--- config.mk ---
export PLATFORM = asap7
export DESIGN_NAME = ecmac_pe_flat
export DESIGN_NICKNAME = d
export VERILOG_FILES = /design/src/rtl/ecmac_pkg.sv /design/src/rtl/ecmac_pe_if.sv /design/src/rtl/ecmac_err_monitor.sv /design/src/rtl/ecmac_pe.sv /design/src/flat_wrapper.sv
export SDC_FILE = /design/constraint.sdc
export NUM_CORES = 1
export LEC_CHECK = 0
export BUFFER_PORTS_ARGS = -buffer_cell BUFx2_ASAP7_75t_R
export CAP_MARGIN = 15
export CORE_MARGIN = 1
export CORE_UTILIZATION = 40
export CORNER = BC
export CTS_CLUSTER_DIAMETER = 50
export DETAILED_ROUTE_END_ITERATION = 12
export GPL_TIMING_DRIVEN = 0
export HOLD_SLACK_MARGIN = 2.0
export PLACE_DENSITY = 0.62
export RECOVER_POWER = 100
export SLEW_MARGIN = 20
export SYNTH_ARGS = -nofsm -noshare
export SYNTH_HDL_FRONTEND = slang
export SYNTH_SLANG_ARGS = --single-unit
export TNS_END_PERCENT = 20
--- constraint.sdc ---
# times in ps, capacitances in fF
create_clock -name clk -period 720 [get_ports clk]
set_clock_uncertainty 15 [all_clocks]
set_input_delay 36 -clock clk [delete_from_list [all_inputs] [get_ports clk]]
set_output_delay 36 -clock clk [all_outputs]
set_load 5 [all_outputs]
--- src/rtl/ecmac_pkg.sv ---
// Shared types and helpers for the error-compensation MAC processing element.
package ecmac_pkg;

   typedef enum logic [0:0] {
      ST_NORMAL   = 1'b0,
      ST_DEGRADED = 1'b1
   } ecmac_state_t;

   function automatic int prod_w(input int w);
      return 2 * w;
   endfunction

endpackage

--- src/rtl/ecmac_pe_if.sv ---
// Operand, partial-sum and monitor signal bundle between a PE and its neighbours/controller.
interface ecmac_pe_if
   import ecmac_pkg::*;
#(
   parameter int W_WIDTH    = 8,
   parameter int PSUM_WIDTH = 24,
   parameter int ERR_CNT_W  = 8
);
   logic                          valid_in;
   logic [W_WIDTH-1:0]            weight;
   logic [W_WIDTH-1:0]            activation;
   logic [PSUM_WIDTH-1:0]         partial_sum_in;
   logic [prod_w(W_WIDTH)-1:0]    error_product_in;
   logic                          timing_err_in;
   logic                          clear_degrade;
   logic                          valid_out;
   logic [W_WIDTH-1:0]            next_activation;
   logic [PSUM_WIDTH-1:0]         partial_sum_out;
   logic [prod_w(W_WIDTH)-1:0]    error_product_out;
   logic                          error_out;
   logic                          degrade_out;
   logic [ERR_CNT_W-1:0]          err_count;

   modport master (
      output valid_in, weight, activation, partial_sum_in, error_product_in,
             timing_err_in, clear_degrade,
      input  valid_out, next_activation, partial_sum_out, error_product_out,
             error_out, degrade_out, err_count
   );

   modport slave (
      input  valid_in, weight, activation, partial_sum_in, error_product_in,
             timing_err_in, clear_degrade,
      output valid_out, next_activation, partial_sum_out, error_product_out,
             error_out, degrade_out, err_count
   );
endinterface

--- src/rtl/ecmac_err_monitor.sv ---
// Consecutive/total timing-error counters and the NORMAL/DEGRADED voltage-request FSM.
module ecmac_err_monitor
   import ecmac_pkg::*;
#(
   parameter int ERR_LIMIT = 4,
   parameter int ERR_CNT_W = 8
) (
   input  logic                 clk,
   input  logic                 rst_n,
   input  logic                 err_pulse,
   input  logic                 clean_pulse,
   input  logic                 clear_degrade,
   output logic                 degrade_out,
   output logic [ERR_CNT_W-1:0] err_count
);
   ecmac_state_t         state_q, state_d;
   logic [ERR_CNT_W-1:0] cons_q, cons_d;
   logic [ERR_CNT_W-1:0] tot_q, tot_d;

   always_ff @(posedge clk) begin
      if (!rst_n) begin
         state_q <= ST_NORMAL;
         cons_q  <= '0;
         tot_q   <= '0;
      end else begin
         state_q <= state_d;
         cons_q  <= cons_d;
         tot_q   <= tot_d;
      end
   end

   always_comb begin
      state_d = state_q;
      cons_d  = cons_q;
      tot_d   = tot_q;

      if (err_pulse) begin
         tot_d  = (tot_q == '1)  ? tot_q  : tot_q + 1'b1;
         cons_d = (cons_q == '1) ? cons_q : cons_q + 1'b1;
      end else if (clean_pulse) begin
         cons_d = '0;
      end

      // clear wins over a simultaneous flagged cycle; the total still counts it
      if (clear_degrade) begin
         cons_d = '0;
      end

      case (state_q)
         ST_NORMAL:   if (!clear_degrade && cons_d >= ERR_CNT_W'(ERR_LIMIT)) state_d = ST_DEGRADED;
         ST_DEGRADED: if (clear_degrade) state_d = ST_NORMAL;
         default:     state_d = ST_NORMAL;
      endcase
   end

   assign degrade_out = (state_q == ST_DEGRADED);
   assign err_count   = tot_q;
endmodule

--- src/rtl/ecmac_pe.sv ---
// Error-compensation MAC PE: flagged cycles defer their product to the next PE.
// Optional build macro ECMAC_SATURATE_EN makes partial-sum additions saturate instead of wrap.
module ecmac_pe
   import ecmac_pkg::*;
#(
   parameter int W_WIDTH    = 8,
   parameter int PSUM_WIDTH = 24,
   parameter int ERR_LIMIT  = 4,
   parameter int ERR_CNT_W  = 8
) (
   input logic        clk,
   input logic        rst_n,
   ecmac_pe_if.slave  bus
);
   localparam int P_W = prod_w(W_WIDTH);

   function automatic logic [PSUM_WIDTH-1:0] psum_add(input logic [PSUM_WIDTH-1:0] a,
                                                      input logic [PSUM_WIDTH-1:0] b);
      logic [PSUM_WIDTH:0] s;
      s = {1'b0, a} + {1'b0, b};
`ifdef ECMAC_SATURATE_EN
      return s[PSUM_WIDTH] ? {PSUM_WIDTH{1'b1}} : s[PSUM_WIDTH-1:0];
`else
      return s[PSUM_WIDTH-1:0];
`endif
   endfunction

   logic [P_W-1:0]        prod_p0;
   logic [PSUM_WIDTH-1:0] comp_p0;
   logic [PSUM_WIDTH-1:0] psum_p0;
   logic                  flag_p0;

   logic                  vld_p1;
   logic                  err_p1;
   logic [W_WIDTH-1:0]    act_p1;
   logic [PSUM_WIDTH-1:0] psum_p1;
   logic [P_W-1:0]        eprod_p1;

   // stage p0: product and compensated partial sum
   assign flag_p0 = bus.valid_in & bus.timing_err_in;
   assign prod_p0 = bus.weight * bus.activation;
   assign comp_p0 = psum_add(bus.partial_sum_in,
                             {{(PSUM_WIDTH-P_W){1'b0}}, bus.error_product_in});
   assign psum_p0 = bus.timing_err_in ? comp_p0
                                      : psum_add(comp_p0, {{(PSUM_WIDTH-P_W){1'b0}}, prod_p0});

   // stage p1: registered outputs; idle cycles hold the data path
   always_ff @(posedge clk) begin
      if (!rst_n) begin
         vld_p1   <= 1'b0;
         err_p1   <= 1'b0;
         act_p1   <= '0;
         psum_p1  <= '0;
         eprod_p1 <= '0;
      end else begin
         vld_p1 <= bus.valid_in;
         err_p1 <= flag_p0;
         if (bus.valid_in) begin
            act_p1   <= bus.activation;
            psum_p1  <= psum_p0;
            eprod_p1 <= bus.timing_err_in ? prod_p0 : '0;
         end
      end
   end

   ecmac_err_monitor #(
      .ERR_LIMIT (ERR_LIMIT),
      .ERR_CNT_W (ERR_CNT_W)
   ) u_mon (
      .clk           (clk),
      .rst_n         (rst_n),
      .err_pulse     (flag_p0),
      .clean_pulse   (bus.valid_in & ~bus.timing_err_in),
      .clear_degrade (bus.clear_degrade),
      .degrade_out   (bus.degrade_out),
      .err_count     (bus.err_count)
   );

   assign bus.valid_out         = vld_p1;
   assign bus.error_out         = err_p1;
   assign bus.next_activation   = act_p1;
   assign bus.partial_sum_out   = psum_p1;
   assign bus.error_product_out = eprod_p1;
endmodule

--- src/flat_wrapper.sv ---
// flat-port wrapper written by rule: the top's interface ports become plain ports
module ecmac_pe_flat import ecmac_pkg::*;
#(
   parameter int W_WIDTH    = 8,
   parameter int PSUM_WIDTH = 24,
   parameter int ERR_LIMIT  = 4,
   parameter int ERR_CNT_W  = 8
)
  (clk, rst_n, bus_valid_in, bus_weight, bus_activation, bus_partial_sum_in, bus_error_product_in, bus_timing_err_in, bus_clear_degrade, bus_valid_out, bus_next_activation, bus_partial_sum_out, bus_error_product_out, bus_error_out, bus_degrade_out, bus_err_count);
  ecmac_pe_if #(.W_WIDTH(W_WIDTH), .PSUM_WIDTH(PSUM_WIDTH), .ERR_CNT_W(ERR_CNT_W)) bus_i ();
  input logic clk;
  input logic rst_n;
  input wire logic [$bits(bus_i.valid_in)-1:0] bus_valid_in;
  input wire logic [$bits(bus_i.weight)-1:0] bus_weight;
  input wire logic [$bits(bus_i.activation)-1:0] bus_activation;
  input wire logic [$bits(bus_i.partial_sum_in)-1:0] bus_partial_sum_in;
  input wire logic [$bits(bus_i.error_product_in)-1:0] bus_error_product_in;
  input wire logic [$bits(bus_i.timing_err_in)-1:0] bus_timing_err_in;
  input wire logic [$bits(bus_i.clear_degrade)-1:0] bus_clear_degrade;
  output wire logic [$bits(bus_i.valid_out)-1:0] bus_valid_out;
  output wire logic [$bits(bus_i.next_activation)-1:0] bus_next_activation;
  output wire logic [$bits(bus_i.partial_sum_out)-1:0] bus_partial_sum_out;
  output wire logic [$bits(bus_i.error_product_out)-1:0] bus_error_product_out;
  output wire logic [$bits(bus_i.error_out)-1:0] bus_error_out;
  output wire logic [$bits(bus_i.degrade_out)-1:0] bus_degrade_out;
  output wire logic [$bits(bus_i.err_count)-1:0] bus_err_count;
  assign bus_i.valid_in = bus_valid_in;
  assign bus_i.weight = bus_weight;
  assign bus_i.activation = bus_activation;
  assign bus_i.partial_sum_in = bus_partial_sum_in;
  assign bus_i.error_product_in = bus_error_product_in;
  assign bus_i.timing_err_in = bus_timing_err_in;
  assign bus_i.clear_degrade = bus_clear_degrade;
  assign bus_valid_out = bus_i.valid_out;
  assign bus_next_activation = bus_i.next_activation;
  assign bus_partial_sum_out = bus_i.partial_sum_out;
  assign bus_error_product_out = bus_i.error_product_out;
  assign bus_error_out = bus_i.error_out;
  assign bus_degrade_out = bus_i.degrade_out;
  assign bus_err_count = bus_i.err_count;
  ecmac_pe #(.W_WIDTH(W_WIDTH), .PSUM_WIDTH(PSUM_WIDTH), .ERR_LIMIT(ERR_LIMIT), .ERR_CNT_W(ERR_CNT_W)) u_core (.clk(clk), .rst_n(rst_n), .bus(bus_i));
endmodule
==> reports/results.ini, run 1 <==
[run_status]
status = finished, final reports clean

[placed_design]
placed_area_um2 = 111.5
hpwl_um = 1742
gp_congestion = 0.5475
port_buffers = 110
dpl.cell_count = 1058

[routing]
route.detailed.drc = 0
ant_nets = 0
wl_per_cell_um = 1.954
vias_per_cell = 6.905
drtIter0Drc = 158
first_pass_iters = 4
vias = 7451
routed_wl_um = 2108

[final_layout]
drive_above_1_share_pct = 47.98
utilization_pct = 46.27
ff_latch_area_um2 = 19.54
areaGrowthSynthToFinish_pct = 14.13
fin_area_um2 = 114.2
n_antenna_cell = 0
multi_input_area_um2 = 71.72
fill_cells = 1364
final_nets = 1066
fin_cells = 1079

[clock_network]
cts-root-buf = BUFx4
clock_path_buffers = 2
cts_tree = built
clk_latency_ps = 48
postCtsSetupBuffers = 0
cts.sinks = 67
cts_buffers = 9
cts.reportedPaths.clkPinSlew_ps = 18
h-tree-depth = 3

[sta]
setup_viol = 0
fin_tns_setup_ps = 0
hold_viol = 0
fmax_ghz = 1.599
drv_slew = 0
finalCriticalPeriod_ps = 625.2
finalCritPeriodShare_pct = 86.83
grt_setup_unrepaired = false
worst_slew_pin_slew_ps = 128.3
relSlewSlack_pct = 59.90

[synth]
synth_cell_type_count = 43
yosys_warnings = 1
syn_area_per_cell_um2 = 0.1203
netlist_area_um2 = 100.1
synth_top_area_share_pct = 19.52
synth-async-reset-ratio_pct = 0
synth_ff_type = DFFHQNx1
synth_nets = 940
synth_top_cell_by_area = DFFHQNx1
syn-instance-count = 832
ys_ff_latch = 67
synthTopCellsByArea = DFFHQNx1 (20%), FAx1 (9.6%), XNOR2x2 (8.7%)
yosysSeqAreaShare_pct = 19.52

[worst_setup_path]
worst-setup-path-type = in2reg
cp-start-kind = input pin
cp_max_fo = 10
crit_required_ps = 752
arrival_ps = 657
end_kind = flip-flop

[hold_path]
hold_class = in2reg

[power_and_ir_drop]
powerDensity_nw_per_um2 = 10250
leakagePower_nw = 78.31
p_total_w = 0.001171
vdd_drop_max_mv = 3.300

[floorplan]
pin_count = 120
core_area_um2 = 246.9
dieArea_um2 = 317.5
start_util_pct = 40.54
die_h_um = 17.82
die_width_um = 17.82
fp-row-count = 58

[grt]
grt_pass1_vias = 6926
grtUsageTotal_pct = 8.086
grt_pass1_wl_um = 3382
overflow = 0
grt_max_degree = 13

[run]
drv_cap = 0

[cell usage after synthesis, types with 12 or more instances]
library cell	instances
AND2x2	85
AND3x1	31
AO21x1	22
AO32x1	18
AOI21x1	12
BUFx2	27
DFFHQNx1	67
FAx1	47
INVx1	144
MAJx2	23
NAND2x1	45
NOR2x1	23
OA211x2	40
OA21x2	22
OAI21x1	15
OR2x2	19
OR3x1	22
XNOR2x2	54
XOR2x2	29
[worst max-delay path, stage by stage]
cell and delay (ps):
BUFx2 18, BUFx2 28, AND3x1 27, FAx1 49
XOR2x2 35, FAx1 28, INVx1 14, FAx1 91
MAJx2 37, MAJx2 23, INVx1 10, FAx1 16
INVx1 15, MAJx2 26, OA211x2 27, OR5x1 36
AOI22x1 16, AO211x2 26, AOI221x1 22, AND5x1 29
OR3x1 20, AO32x1 21
[routing by layer]
layer	vias up	GRT usage, %	wire length, um
M1	2922	-	-
M2	4153	19.49	875
M3	311	15.84	1012
M4	65	2.444	161
M5	0	1.642	58
M6	0	0	0
M7	-	0	0
[final cells by class]
class	instances	area share, %
buffer	33	2.182
clock buffer	14	1.901
clock inverter	2	0.1914
inverter	145	5.551
multi-input combinational	587	62.77
sequential	67	17.10
tap	116	2.961
timing repair buffer	115	7.338
[kinds of logic (layout without fill, tap and decap cells)]
group,Yosys count,in the layout,synth area share (%)
AOI/OAI and AO/OA,172,172,21.64
xor gates and xnor gates,85,85,13.65
and+or+nand+nor,260,260,23.75
adders and majority gates,70,70,12.60
DFF,67,67,19.52
buffers and inverters,178,309,8.841
[state kept, by name, summed over array words and instances (netlist names)]
| signal | count |
|---|---|
| u_core.bus.error_out | 1 |
| u_core.bus.error_product_out | 16 |
| u_core.bus.next_activation | 8 |
| u_core.bus.partial_sum_out | 24 |
| u_core.bus.valid_out | 1 |
| u_core.u_mon.cons_q | 8 |
| u_core.u_mon.degrade_out | 1 |
| u_core.u_mon.err_count | 8 |
[report_power, final]
group,total [W],switching (W),internal [W],leakage (nW)
Combinational,0.000850,0.000408,0.000442,65.3
Sequential,0.000181,0.0000102,0.000171,10.9
Clock,0.000140,0.0000578,0.0000818,2.09
Total,0.00117,0.000476,0.000695,78.3
[placed cells by master (no fill, tap or decap), types with 3 or more instances in the layout]
cell      count
OAI21x1      15
OR3x2         4
OA31x2        4
OA222x2       3
AND3x1       31
AO211x2       7
AO22x1        3
OA21x2       22
NAND2x1      45
AND2x2       85
XNOR2x2      54
OA211x2      40
NOR3x1        5
XOR2x2       29
AOI22x1       3
OR5x1         4
OR2x2        19
OR3x1        22
BUFx3         6
MAJx2        23
BUFx4         9
AO21x1       22
BUFx12        3
OAI22x1       9
AO32x1       18
AOI211x1      6
DFFHQNx1     67
FAx1         47
INVx1       145
AOI221x1      3
OR4x1         5
BUFx2       142
AND4x1        9
NOR2x1       23
AOI21x1      12
[path summary, 6_finish.rpt]
check | endpoint | from | cells after the start | slack [ps]
worst max-delay path | u_core.bus.partial_sum_out[23] | bus_weight[0] | 22 | 95
worst min-delay path | u_core.bus.next_activation[5] | bus_activation[5] | 2 | 4
worst max register to register | u_core.u_mon.degrade_out | u_core.u_mon.cons_q[3] | 11 | 426
worst min register to register | u_core.bus.partial_sum_out[21] | u_core.bus.partial_sum_out[21] | 1 | 21
[what timing repair did]
item | in CTS | in global routing
hold buffers | 5 | 0
gates resized for setup | 0 | 0
endpoints found under the hold margin | 4 | 0
[stage by stage]
stage / setup WS (ps) / hold WS, ps
after CTS: 99.96 / 2.398
after global placement: 46.27 / 20.53
after global routing: 84.52 / 2.287
after floorplan: 90.64 / 19.34
final: 94.79 / 3.881
after detailed placement: 41.92 / 20.81
Power figures use the tool's default switching activity.
==> inputs of run 2 (changes only) <==
--- a/config.mk
+++ b/config.mk
@@ -13,7 +13,7 @@
 export CTS_CLUSTER_DIAMETER = 50
 export DETAILED_ROUTE_END_ITERATION = 12
 export GPL_TIMING_DRIVEN = 0
-export HOLD_SLACK_MARGIN = 2.0
+export HOLD_SLACK_MARGIN = 8.0
 export PLACE_DENSITY = 0.62
 export RECOVER_POWER = 100
 export SLEW_MARGIN = 20
==> run 2 against run 1 <==
  * Core utilization increased by 0.18 points
  * Critical path depth increased by 1
  * Worst setup slack got worse by 2.5 ps
  * Combinational power hardly changed
  * Power about the same
  * Critical path type unchanged
  * Critical endpoint unchanged
  * Largest cell class unchanged
==> reports/results.ini, run 2 (synthesis results as in run 1) <==
[worst_setup_path]
cp_max_fo = 9  ; -1
crit_required_ps = 752  ; about the same
reg2reg_from = u_core.u_mon.cons_q[3]
cp-start-kind = input pin
reg2reg_to = u_core.u_mon.degrade_out
r2r_cells = 11  ; unchanged
ff2ff_setup_slack_ps = 426  ; about the same
end_kind = flip-flop
worst-setup-path-type = in2reg
arrival_ps = 659  ; +2 ps

[routing]
drtIter0Drc = 155  ; -1.9%
vias = 7470  ; +0.25%
ant_nets = 0  ; unchanged
wl_per_cell_um = 1.947  ; -0.36%
m4WireLength_um = 154  ; -4.3%
first_pass_iters = 4  ; unchanged
m3_length_um = 1019  ; +0.69%
routed_wl_um = 2112  ; +0.19%
route.detailed.drc = 0  ; unchanged
m2Wirelength_um = 880  ; +0.57%
vias_per_cell = 6.885  ; -0.30%

[clock_network]
cts.sinks = 67  ; unchanged
cts.reportedPaths.clkPinSlew_ps = 19  ; about the same
cts_tree = built
h-tree-depth = 3  ; unchanged
cts-root-buf = BUFx4
clk_latency_ps = 48  ; about the same
postCtsSetupBuffers = 0  ; unchanged
cts_buffers = 9  ; unchanged
clock_path_buffers = 2  ; unchanged

[placed_design]
port_buffers = 110  ; unchanged
place_ws_ps = 41.92  ; unchanged
gp_congestion = 0.5475  ; unchanged
placed_area_um2 = 111.5  ; unchanged
hpwl_um = 1742  ; unchanged

[final_layout]
ff_latch_area_um2 = 19.54  ; unchanged
multi_input_area_um2 = 71.72  ; unchanged
final_common_cell = BUFx2
fill_cells = 1368  ; +0.29%
fin_area_um2 = 114.7  ; +0.38%
final_nets = 1072  ; +0.56%
layout_common_cells = BUFx2 (148), INVx1 (145), AND2x2 (85)
n_antenna_cell = 0  ; unchanged
largest_register_ffs = 24  ; unchanged
utilization_pct = 46.45  ; +0.18 points
drive_above_1_share_pct = 48.30  ; +0.32 points
areaGrowthSynthToFinish_pct = 14.56

[grt]
grt_pass1_vias = 6951  ; +0.36%
grt_max_degree = 13  ; unchanged
overflow = 0  ; unchanged
grt_pass1_wl_um = 3392  ; +0.30%
grtUsageTotal_pct = 8.103  ; +0.017 points

[sta]
drv_slew = 0  ; unchanged
hold_viol = 0  ; unchanged
finalCriticalPeriod_ps = 627.7  ; +2.458 ps
grt_setup_unrepaired = false
relSlewSlack_pct = 59.92  ; about the same
fin_tns_setup_ps = 0  ; unchanged
worst_slew_pin_slew_ps = 128.2  ; -0.08301 ps
fmax_ghz = 1.593  ; -0.39%
setup_ws_ps = 92.34  ; -2.458 ps
finalCritPeriodShare_pct = 87.18  ; +0.34 points
setup_viol = 0  ; unchanged

[floorplan]
die_h_um = 17.82  ; unchanged
pin_count = 120  ; unchanged
die_width_um = 17.82  ; unchanged
start_util_pct = 40.54  ; unchanged
fp-row-count = 58  ; unchanged
core_area_um2 = 246.9  ; unchanged
dieArea_um2 = 317.5  ; unchanged

[hold_path]
hold_class = in2reg
min_path_cells = 4  ; +2
worstHoldStart = bus_partial_sum_in[20]
min_delay_worst_endpoint = u_core.bus.partial_sum_out[20]

[power_and_ir_drop]
leakagePower_nw = 78.57  ; +0.33%
vdd_drop_max_mv = 3.299  ; about the same
powerDensity_nw_per_um2 = 10210  ; -0.37%

[run]
drv_cap = 0  ; unchanged

[run_status]
status = finished, final reports clean

## run 2: cell types whose count changed in the layout (fill, tap and decap cells not counted), sizes merged
| cell | change |
|---|---|
| BUF | +6 |
## run 2: routing by layer
| metal | vias up | track usage (%) | share of wire (%) |
|---|---|---|---|
| M6 | 0 | 0 | 0 |
| M3 | 308 | 15.89 | 48 |
| M2 | 4163 | 19.55 | 42 |
| M4 | 65 | 2.407 | 7.3 |
| M7 | - | 0 | 0 |
| M1 | 2934 | - | - |
| M5 | 0 | 1.642 | 2.7 |
## run 2: cell type report
type | count | share of cell area [%]
plain buffers | 33 | 2.174
clock buffers | 14 | 1.894
clock inverters | 2 | 0.1907
inverters | 145 | 5.530
multi-input cells | 587 | 62.54
flip-flops and latches | 67 | 17.04
well taps | 116 | 2.949
repair buffers | 121 | 7.691
## run 2: how the worst max path moves through the flow
stage	start	to	slack, ps	cells after the start
6_report	bus_activation[3]	u_core.bus.partial_sum_out[23]	92	23
5_1_grt	bus_activation[3]	u_core.bus.partial_sum_out[23]	81	23
4_1_cts	bus_activation[3]	u_core.bus.partial_sum_out[23]	97	23
3_5_place_dp	bus_weight[0]	u_core.bus.partial_sum_out[23]	42	22
3_3_place_gp	bus_weight[0]	u_core.bus.partial_sum_out[23]	46	22
2_1_floorplan	bus_weight[0]	u_core.bus.partial_sum_out[23]	91	22
## run 2: worst max-delay path, stage by stage
cell and delay (ps):
BUFx2 10, BUFx2 23, AND2x2 21, AND3x1 23, FAx1 49, XOR2x2 35
FAx1 28, INVx1 14, FAx1 91, MAJx2 37, MAJx2 23, INVx1 10
FAx1 16, INVx1 15, MAJx2 26, OA211x2 27, OR5x1 36, AOI22x1 16
AO211x2 26, AOI221x1 22, AND5x1 29, OR3x1 20, AO32x1 21
## run 2: per-stage QoR
stage          instances  total power (W)  hold WS (ps)
2_1_floorplan        832        0.0009510         19.34
3_3_place_gp        1058         0.001036         20.53
3_5_place_dp        1058         0.001039         20.81
4_1_cts             1085         0.001176         8.039
5_1_grt             1085         0.001215         8.223
6_report            1085         0.001171         11.09
## run 2: timing repair
item                                   4_1_cts  5_1_grt
hold buffers                                11        0
resized for setup                            0        0
endpoints found under the hold margin       11        0
## run 2: power breakdown
part / switching [W] / leakage (nW) / internal [W]
Clock: 0.0000576 / 2.09 / 0.0000818
Sequential: 0.0000102 / 10.9 / 0.000171
Combinational: 0.000408 / 65.6 / 0.000443
Total: 0.000475 / 78.6 / 0.000696
==> inputs of run 3 (changes only) <==
--- a/config.mk
+++ b/config.mk
@@ -14,7 +14,7 @@
 export DETAILED_ROUTE_END_ITERATION = 12
 export GPL_TIMING_DRIVEN = 0
 export HOLD_SLACK_MARGIN = 8.0
-export PLACE_DENSITY = 0.62
+export PLACE_DENSITY = 0.64
 export RECOVER_POWER = 100
 export SLEW_MARGIN = 20
 export SYNTH_ARGS = -nofsm -noshare
==> constraint.sdc (replaced) <==
# times in ps, capacitances in fF
create_clock -name clk -period 550 [get_ports clk]
set_clock_uncertainty 15 [all_clocks]
set_input_delay 27.5 -clock clk [delete_from_list [all_inputs] [get_ports clk]]
set_output_delay 27.5 -clock clk [all_outputs]
set_load 5 [all_outputs]
==> run 3 against run 2 <==
  * Via count up 2.2%
  * Hold slack got worse by 1.6 ps
  * Sequential share of layout area is 0.72 points lower
  * Combinational power is 38% higher
  * Die area unchanged
  * Register-to-register slack lost 170 ps
==> reports/results.ini, run 3 (synthesis results as in run 1) <==
[worst_setup_path]
crit_required_ps = 579  ; -173 ps
reg2reg_from = u_core.u_mon.cons_q[3]
r2r_cells = 11  ; unchanged
cp-endpoint = u_core.bus.partial_sum_out[23]
worstPathCellList = BUFx2 -> AND2x2 -> XOR2x2 -> XNOR2x2 -> XNOR2x2 -> XOR2x2 -> FAx1 -> INVx1 -> FAx1 -> INVx1 -> FAx1 -> INVx1 -> FAx1 -> INVx1 -> MAJx2 -> OA211x2 -> OR5x1 -> AOI22x1 -> AO211x2 -> AOI221x1 -> AND5x1 -> OR3x1 -> AO32x1
cpPeakStageDelay_ps = 41  ; -50 ps
cp-startpoint = bus_weight[3]
slowest_stage = FAx1
arrival_ps = 570  ; -89 ps
ff2ff_setup_slack_ps = 259  ; -168 ps
cp_max_fo = 8  ; -1
end_kind = flip-flop
path_buf_inv = 5  ; unchanged
path_delay_family = adder cells
reg2reg_to = u_core.u_mon.degrade_out
cp-start-kind = input pin
cp.depth = 23  ; unchanged
worst-setup-path-type = in2reg

[routing]
wl_per_cell_um = 1.902  ; -2.3%
first_pass_iters = 3  ; -1
m4WireLength_um = 170  ; +10%
drtIter0Drc = 160  ; +3.2%
ant_nets = 0  ; unchanged
m2Wirelength_um = 858  ; -2.5%
vias_per_cell = 6.748  ; -2.0%
m3_length_um = 1063  ; +4.3%
vias = 7632  ; +2.2%
route.detailed.drc = 0  ; unchanged
routed_wl_um = 2151  ; +1.8%

[clock_network]
cts_tree = built
h-tree-depth = 3  ; unchanged
cts.reportedPaths.clkPinSlew_ps = 15  ; -3 ps
cts_buffers = 9  ; unchanged
cts-root-buf = BUFx4
clock_path_buffers = 2  ; unchanged
clk_latency_ps = 47  ; about the same
cts.sinks = 67  ; unchanged

[floorplan]
die_width_um = 17.82  ; unchanged
fp-row-count = 58  ; unchanged
core_area_um2 = 246.9  ; unchanged
pin_count = 120  ; unchanged
start_util_pct = 40.54  ; unchanged
dieArea_um2 = 317.5  ; unchanged
die_h_um = 17.82  ; unchanged

[sta]
finalCriticalPeriod_ps = 540.9
grt_setup_unrepaired = true
drv_slew = 0  ; unchanged
relSlewSlack_pct = 64.92  ; +5.0 points
worst_slew_pin_slew_ps = 112.2  ; -16.00 ps
hold_viol = 0  ; unchanged
setup_viol = 0  ; unchanged
fmax_ghz = 1.849
finalCritPeriodShare_pct = 98.35
whs_ps = 9.495  ; -1.597 ps

[final_layout]
final_common_cell = BUFx2
largest_register_ffs = 24  ; unchanged
layout_common_cells = BUFx2 (152), INVx1 (144), AND2x2 (79)
final_nets = 1119  ; +4.4%
fin_cells = 1131  ; +4.2%
n_antenna_cell = 0  ; unchanged
ff_latch_area_um2 = 19.54  ; unchanged
areaGrowthSynthToFinish_pct = 19.59
multi_input_area_um2 = 72.24  ; +0.73%
drive_above_1_share_pct = 50.94  ; +2.6 points
fill_cells = 1353  ; -1.1%

[grt]
grt_pass1_vias = 7081  ; +1.9%
grtUsageTotal_pct = 8.106  ; about the same
grt_pass1_wl_um = 3400  ; +0.24%
grt_max_degree = 11  ; -2
overflow = 0  ; unchanged

[run]
drv_cap = 0  ; unchanged

[hold_path]
hold_class = in2reg

[power_and_ir_drop]
vdd_drop_max_mv = 4.359  ; +32%
leakagePower_nw = 83.29  ; +6.0%
powerDensity_nw_per_um2 = 12870  ; +26%

[placed_design]
port_buffers = 110  ; unchanged
dpl.cell_count = 1058  ; unchanged
gp_congestion = 0.5412  ; -1.2%
hpwl_um = 1759  ; +0.99%

[run_status]
status = finished, final reports clean

run 3: where the power goes:
| part | total, W | internal, W | switching [W] |
|---|---|---|---|
| combinational | 0.00117 | 0.000625 | 0.000545 |
| clock | 0.000132 | 0.0000654 | 0.0000662 |
| sequential | 0.000238 | 0.000225 | 0.0000137 |
| total | 0.00154 | 0.000915 | 0.000625 |
run 3: layer usage:
metal	track usage [%]	part of all wire, %
M5	1.794	2.7
M2	19.03	40
M6	0	0
M7	0	0
M4	2.212	7.9
M3	16.38	49
run 3: how the worst min path moves through the flow:
stage                                                start                               end  slack, ps  depth (start not counted)
after detailed placement  u_core.bus.error_product_out[14]  u_core.bus.error_product_out[14]         21                          1
after global routing                bus_partial_sum_in[22]    u_core.bus.partial_sum_out[22]          8                          4
after floorplan             u_core.bus.partial_sum_out[21]    u_core.bus.partial_sum_out[21]         19                          1
after CTS                           bus_partial_sum_in[22]    u_core.bus.partial_sum_out[22]          9                          4
after global placement    u_core.bus.error_product_out[14]  u_core.bus.error_product_out[14]         20                          1
final                                    bus_activation[7]     u_core.bus.next_activation[7]          9                          4
run 3: what timing repair did:
action | 4_1_cts | 5_1_grt
endpoints found under the setup margin | 10 | 6
hold endpoints to repair | 30 | 3
hold buffers | 19 | 3
gates resized for setup | 2 | 19
pin swaps | 13 | 28
setup buffers | 14 | 22
cloned | 0 | 1
run 3: area by class of cell:
cell class,instances,area share (%)
buffer,32,2.631
clock buffer,14,1.279
clock inverter,1,0.06089
inverter,145,5.310
multi-input combinational,587,60.35
sequential,67,16.32
tap,116,2.825
timing repair buffer,169,11.23
run 3: worst reg2reg max path, stage delays in order, from the launching register on:
cell,delay (ps)
DFFHQNx1,50
OR3x1,28
OR5x1,42
NOR2x1,14
OR3x1,20
OR3x1,25
AND4x1,24
INVx1,6
OA21x2,12
OR3x1,19
AO21x1,14
OA211x2,25
run 3: per-stage QoR:
stage / util, % / instance area, um2 / power, W / setup slack, ps / TNS (ps)
after global placement: 45.57 / 112.5 / 0.001357 / -106.0 / -990.9
after global routing: 48.48 / 119.7 / 0.001596 / -9.999 / -16.17
after CTS: 47.31 / 116.8 / 0.001518 / 0.2964 / 0
final: 48.48 / 119.7 / 0.001541 / 9.102 / 0
after detailed placement: 45.57 / 112.5 / 0.001363 / -109.4 / -1043
after floorplan: - / 101.1 / 0.001247 / -33.83 / -203.8
